--- src/rtl/ula_muldiv.sv ---
// RV32M multiply/divide unit: multiplier with a MUL_STAGES-deep product pipeline
// and a restoring divider (one quotient bit per cycle), behind a four-state FSM.
module ula_muldiv #(
    parameter int XLEN       = 32,
    parameter int MUL_STAGES = 2
) (
    input  logic            clk,
    input  logic            rst,
    input  logic            start,
    input  logic [2:0]      funct3,
    input  logic [XLEN-1:0] op_a,
    input  logic [XLEN-1:0] op_b,
    input  logic            flush,
    output logic            busy,
    output logic            done,
    output logic [XLEN-1:0] result
);

    localparam int CNT_W = $clog2(XLEN + 1);

    typedef enum logic [1:0] {IDLE, MUL_RUN, DIV_RUN, FIN} state_t;

    state_t            state_reg, state_next;
    logic              accept;
    logic [2:0]        f3_reg;
    logic [XLEN-1:0]   a_reg, b_reg;
    logic [2:0]        mul_cnt_reg;
    logic [CNT_W-1:0]  div_cnt_reg;
    logic [XLEN-1:0]   quo_reg, rem_reg, dvsr_reg;
    logic              neg_q_reg, neg_r_reg, div_special_reg;
    logic [XLEN-1:0]   result_reg;

    // Operand conditioning for the divider, evaluated on the raw request.
    logic              signed_div, a_neg, b_neg, div_zero, div_ovf;
    logic [XLEN-1:0]   a_mag, b_mag, special_val;

    assign signed_div  = ~funct3[0];
    assign a_neg       = signed_div & op_a[XLEN-1];
    assign b_neg       = signed_div & op_b[XLEN-1];
    assign a_mag       = a_neg ? -op_a : op_a;
    assign b_mag       = b_neg ? -op_b : op_b;
    assign div_zero    = (op_b == '0);
    assign div_ovf     = signed_div && (op_a == {1'b1, {(XLEN-1){1'b0}}}) && (op_b == '1);
    assign special_val = funct3[1] ? (div_zero ? op_a : '0)
                                   : (div_zero ? '1   : op_a);

    // Multiplier: sign-extend per op so one 2*XLEN product covers all four variants.
    logic              a_signed, b_signed;
    logic [2*XLEN-1:0] a_ext, b_ext, product_comb, mul_final;
    logic [XLEN-1:0]   mul_sel;

    assign a_signed     = (f3_reg[1:0] == 2'b01) || (f3_reg[1:0] == 2'b10);
    assign b_signed     = (f3_reg[1:0] == 2'b01);
    assign a_ext        = {{XLEN{a_signed & a_reg[XLEN-1]}}, a_reg};
    assign b_ext        = {{XLEN{b_signed & b_reg[XLEN-1]}}, b_reg};
    assign product_comb = a_ext * b_ext;
    assign mul_sel      = (f3_reg[1:0] == 2'b00) ? mul_final[XLEN-1:0]
                                                 : mul_final[2*XLEN-1:XLEN];

    generate
        if (MUL_STAGES == 1) begin : g_mul_comb
            assign mul_final = product_comb;
        end else begin : g_mul_pipe
            logic [2*XLEN-1:0] pipe_reg [MUL_STAGES-1];
            for (genvar gi = 0; gi < MUL_STAGES - 1; gi++) begin : g_stage
                if (gi == 0) begin : g_first
                    always_ff @(posedge clk) begin
                        if (rst) pipe_reg[gi] <= '0;
                        else     pipe_reg[gi] <= product_comb;
                    end
                end else begin : g_next
                    always_ff @(posedge clk) begin
                        if (rst) pipe_reg[gi] <= '0;
                        else     pipe_reg[gi] <= pipe_reg[gi-1];
                    end
                end
            end
            assign mul_final = pipe_reg[MUL_STAGES-2];
        end
    endgenerate

    // Restoring divider step: shift the dividend MSB into the partial remainder.
    logic [XLEN:0]   rem_shift;
    logic [XLEN-1:0] rem_diff, div_final;
    logic            rem_ge;

    assign rem_shift = {rem_reg, quo_reg[XLEN-1]};
    assign rem_ge    = rem_shift >= {1'b0, dvsr_reg};
    assign rem_diff  = rem_shift[XLEN-1:0] - dvsr_reg;
    assign div_final = div_special_reg ? quo_reg
                     : f3_reg[1]       ? (neg_r_reg ? -rem_reg : rem_reg)
                                       : (neg_q_reg ? -quo_reg : quo_reg);

    logic mul_last, div_last, load_result;

    assign mul_last    = (state_reg == MUL_RUN) && (mul_cnt_reg == 3'(MUL_STAGES - 1));
    assign div_last    = (state_reg == DIV_RUN) &&
                         (div_special_reg || (div_cnt_reg == CNT_W'(XLEN)));
    assign load_result = !flush && (mul_last || div_last);

    always_comb begin
        state_next = state_reg;
        accept     = 1'b0;
        unique case (state_reg)
            IDLE, FIN: begin
                if (start && !flush) begin
                    accept     = 1'b1;
                    state_next = funct3[2] ? DIV_RUN : MUL_RUN;
                end else begin
                    state_next = IDLE;
                end
            end
            MUL_RUN: begin
                if (flush)         state_next = IDLE;
                else if (mul_last) state_next = FIN;
            end
            DIV_RUN: begin
                if (flush)         state_next = IDLE;
                else if (div_last) state_next = FIN;
            end
            default: state_next = IDLE;
        endcase
    end

    always_ff @(posedge clk) begin
        if (rst) begin
            state_reg       <= IDLE;
            f3_reg          <= '0;
            a_reg           <= '0;
            b_reg           <= '0;
            mul_cnt_reg     <= '0;
            div_cnt_reg     <= '0;
            quo_reg         <= '0;
            rem_reg         <= '0;
            dvsr_reg        <= '0;
            neg_q_reg       <= 1'b0;
            neg_r_reg       <= 1'b0;
            div_special_reg <= 1'b0;
            result_reg      <= '0;
        end else begin
            state_reg <= state_next;
            if (accept) begin
                f3_reg          <= funct3;
                a_reg           <= op_a;
                b_reg           <= op_b;
                mul_cnt_reg     <= '0;
                div_cnt_reg     <= '0;
                quo_reg         <= (div_zero || div_ovf) ? special_val : a_mag;
                rem_reg         <= '0;
                dvsr_reg        <= b_mag;
                neg_q_reg       <= a_neg ^ b_neg;
                neg_r_reg       <= a_neg;
                div_special_reg <= div_zero || div_ovf;
            end else if (state_reg == MUL_RUN) begin
                mul_cnt_reg <= mul_cnt_reg + 3'd1;
            end else if (state_reg == DIV_RUN && !div_last) begin
                div_cnt_reg <= div_cnt_reg + CNT_W'(1);
                quo_reg     <= {quo_reg[XLEN-2:0], rem_ge};
                rem_reg     <= rem_ge ? rem_diff : rem_shift[XLEN-1:0];
            end
            if (load_result)
                result_reg <= f3_reg[2] ? div_final : mul_sel;
        end
    end

    assign busy   = (state_reg == MUL_RUN) || (state_reg == DIV_RUN);
    assign done   = (state_reg == FIN);
    assign result = result_reg;

endmodule

--- config.mk ---
export PLATFORM = ihp-sg13g2
export DESIGN_NAME = ula_muldiv
export DESIGN_NICKNAME = d
export VERILOG_FILES = /design/src/rtl/ula_muldiv.sv
export SDC_FILE = /design/constraint.sdc
export NUM_CORES = 2
export LEC_CHECK = 0
export BUFFER_PORTS_ARGS = -buffer_cell sg13g2_buf_2
export CAP_MARGIN = 20
export CORE_MARGIN = 17
export CORE_UTILIZATION = 65
export CTS_BUF_LIST = sg13g2_buf_4
export DETAILED_ROUTE_END_ITERATION = 6
export PLACE_DENSITY = 0.78
export SETUP_SLACK_MARGIN = 0.3
export SYNTH_ARGS = -nofsm -noshare
export SYNTH_HDL_FRONTEND = slang
export SYNTH_SLANG_ARGS = --single-unit
export TNS_END_PERCENT = 50
--- constraint.sdc ---
create_clock -name clk -period 6 [get_ports clk]
set_input_delay 1.2 -clock clk [delete_from_list [all_inputs] [get_ports clk]]
set_output_delay 1.2 -clock clk [all_outputs]
set_load 0.03 [all_outputs]
==> results_dict.tcl <==
set metrics [dict create \
    reg2reg_depth 54 \
    wire_per_inst_um 25.8 \
    p_total_w 0.00570 \
    ys_warn_count 1 \
    status "finished with violations" \
    viasPerCell 6.53 \
    crit_start "b_reg[0]" \
    drv_fanout 0 \
    initial_core_util_pct 65.4 \
    r2r-end "g_mul_pipe.pipe_reg[0][41]" \
    grt_max_degree 9 \
    ys_seq_elements 272 \
    syn-cell-area_um2 135000 \
    antenna_found_initial 3 \
    cts_buffers 57 \
    finClkSkew_ns 0.0584 \
    fp.dieH_um 490 \
    hold_viol_final 0 \
    first_iter_violations 7271 \
    clockBufferDepth 3 \
    critical_path.most_common_cell "buf_1" \
    io_buffers 104 \
    cap_violations 0 \
    placementRows 120 \
    cts_sinks 272 \
    ys_types 42 \
    grt_pass1_vias 72000 \
    syn-instance-count 12100 \
    synth_area_per_cell_um2 11.2 \
    min_period_ns 6.31 \
    cts_tree "done" \
    setup_viol 6 \
    final_cell_area_um2 136000 \
    gp_congestion 0.563 \
    maxSlewViolCount 0 \
    cp.required_ns 6.30 \
    fin_nets 12700 \
    num_tap_cells 0 \
    crit_path_end_kind "register" \
    dp_hpwl_um 269000 \
    dr.pass1.iters 6 \
    ys_seq_area_share_pct 9.86 \
    placed_area_um2 129000 \
    r2r_setup_slack_ns -0.31 \
    violations "setup timing" \
    rsz0062_at_grt "true" \
    min_from "result[29]" \
    slew_headroom_pct 69.5 \
    clkSlewWorstSetupHoldPaths_ns 0.05 \
    cp.arrival_ns 6.61 \
    clk_latency_ns 0.47 \
    vdd.ir_drop.worst_mv 3.15 \
    areaGrowthSynthToFinish_pct 0.804 \
    htree_levels 3 \
    die_x_um 490 \
    largest_register_ffs 64 \
    dieArea_um2 240000 \
    grt_use_total_pct 16.2 \
    grt_pass1_wl_um 481000 \
    hold_path.class "register to register" \
    cpMaxStageDelayCell "nand4_1" \
    fin_crit_sh_pct 105 \
    core_area_um2 207000 \
    crit_path_max_incr_delay_ns 0.26 \
    drive_above_1_share_pct 6.50 \
    wirelength_um 326000 \
    clockRootBuffer "buf_4" \
    startpoint_type "register" \
    worstReg2RegStart "b_reg[0]" \
    num_vias 82600 \
    pwr_density_cell_nw_per_um2 41.9 \
    final_common_cell "nand2_1" \
    critical_path.max_fanout 8 \
    path_class "register to register" \
    most-common-layout-cells "nand2_1, xnor2_1, o21ai_1, buf_1, nor2_1" \
    crit_end "g_mul_pipe.pipe_reg[0][41]" \
    fmax_mhz 158 \
    io_pins 105 \
    fin_ws_ns -0.314 \
    tightestPinTransition_ns 0.764 \
    drc_errors 0 \
    p_leak_nw 5010 \
    final_core_util_pct 65.9 \
    ant_nets 0 \
    overflow 0 \
]
-- cell families (layout without fill, tap and decap cells) --
logic type | Yosys count | in the layout | synth area share [%]
compound gates | 2739 | 2739 | 19.9
xor+xnor | 2363 | 2363 | 25.4
buf+inv | 1860 | 2116 | 14.3
flops | 272 | 272 | 9.86
mux | 57 | 57 | 0.765
other cells | 1 | 278 | 0.00537
simple gates | 4821 | 4821 | 29.8
-- metrics by stage --
stage	cells	hold WS, ns	worst slack, ns	setup TNS (ns)
final	12600	0.310	-0.314	-1.06
after global routing	12600	0.326	-0.541	-4.68
after CTS	12200	0.310	-0.0124	-0.0124
after detailed placement	11900	0.297	-0.642	-4.54
after global placement	11900	0.296	-0.462	-1.92
after floorplan	12400	0.290	0.527	0
-- final cells by class --
class | count | area [um^2]
Timing Repair Buffer | 1751 | 15200
Multi-Input combinational cell | 9980 | 103000
Inverter | 278 | 1520
Sequential cell | 272 | 13400
Clock buffer | 57 | 827
Clock inverter | 30 | 198
Fill cell | 11300 | 70400
Antenna cell | 6 | 32.7
Tie cell | 272 | 1970
-- where the power goes --
group | total (W) | internal [W] | switching (W)
Combinational | 0.00218 | 0.000838 | 0.00134
Clock | 0.000871 | 0.000371 | 0.000496
Sequential | 0.00265 | 0.00257 | 0.0000794
Total | 0.00570 | 0.00378 | 0.00192
-- cell usage after synthesis --
master,number,share of area (%)
and4_1,45,0.48
xor2_1,551,5.9
a21oi_2,14,0.15
nor4_1,55,0.44
nand3_1,187,1.3
a21o_1,269,2.5
nand2_1,1886,10
or4_1,8,0.086
nor3_2,5,0.060
nor2b_2,1,0.0094
buf_2,237,1.6
a21oi_1,871,5.8
buf_8,195,3.4
nor2_2,3,0.024
nor2_1,999,5.4
nor2b_1,135,0.91
nor3_1,220,1.5
nand2b_1,235,1.6
a22oi_1,279,2.2
buf_1,969,5.2
buf_16,46,1.5
and2_1,302,2.0
mux2_1,57,0.77
a21o_2,2,0.021
a221oi_1,90,0.97
o21ai_1,1214,8.1
nor4_2,4,0.064
inv_1,276,1.1
or2_1,263,1.8
nand2b_2,1,0.011
xnor2_1,1812,19
inv_2,2,0.011
nand4_1,246,2.0
and3_1,87,0.82
tiehi,1,0.0054
or3_1,84,0.79
nand2_2,11,0.089
buf_4,135,1.4
nand3b_1,42,0.39
dfrbpq_1,272,9.9
and2_2,1,0.0081
or3_2,1,0.011
-- layer usage --
layer / vias up / GRT usage, % / routed length, um
Metal5: - / 0.240 / 2530
Metal4: 168 / 3.35 / 42900
Metal3: 4909 / 23.4 / 128000
Metal2: 37100 / 39.6 / 152000
Metal1: 40300 / - / -
-- timing repair --
item	CTS	global route
pin swaps	133	411
endpoints found under the setup margin	39	78
hold buffers	0	0
setup buffers	157	451
cloned	0	0
gates resized for setup	108	223
-- worst max-delay path, delay by kind of cell (launching register included) --
family / cells / cell delay (ns)
mux: 1 / 0.19
flops: 1 / 0.21
buf+inv: 33 / 2.81
compound gates: 6 / 0.71
simple gates: 7 / 1.00
xor+xnor: 7 / 1.22
-- how the worst min path moves through the flow --
stage                               to  slack [ns]  depth (start not counted)
after floorplan           dvsr_reg[14]        0.29                          2
after global placement      result[23]        0.30                          2
after detailed placement    result[29]        0.30                          2
after CTS                   result[29]        0.31                          2
after global routing        result[29]        0.33                          2
final                       result[29]        0.31                          2
Note: power is estimated with default switching activity, not from simulation.
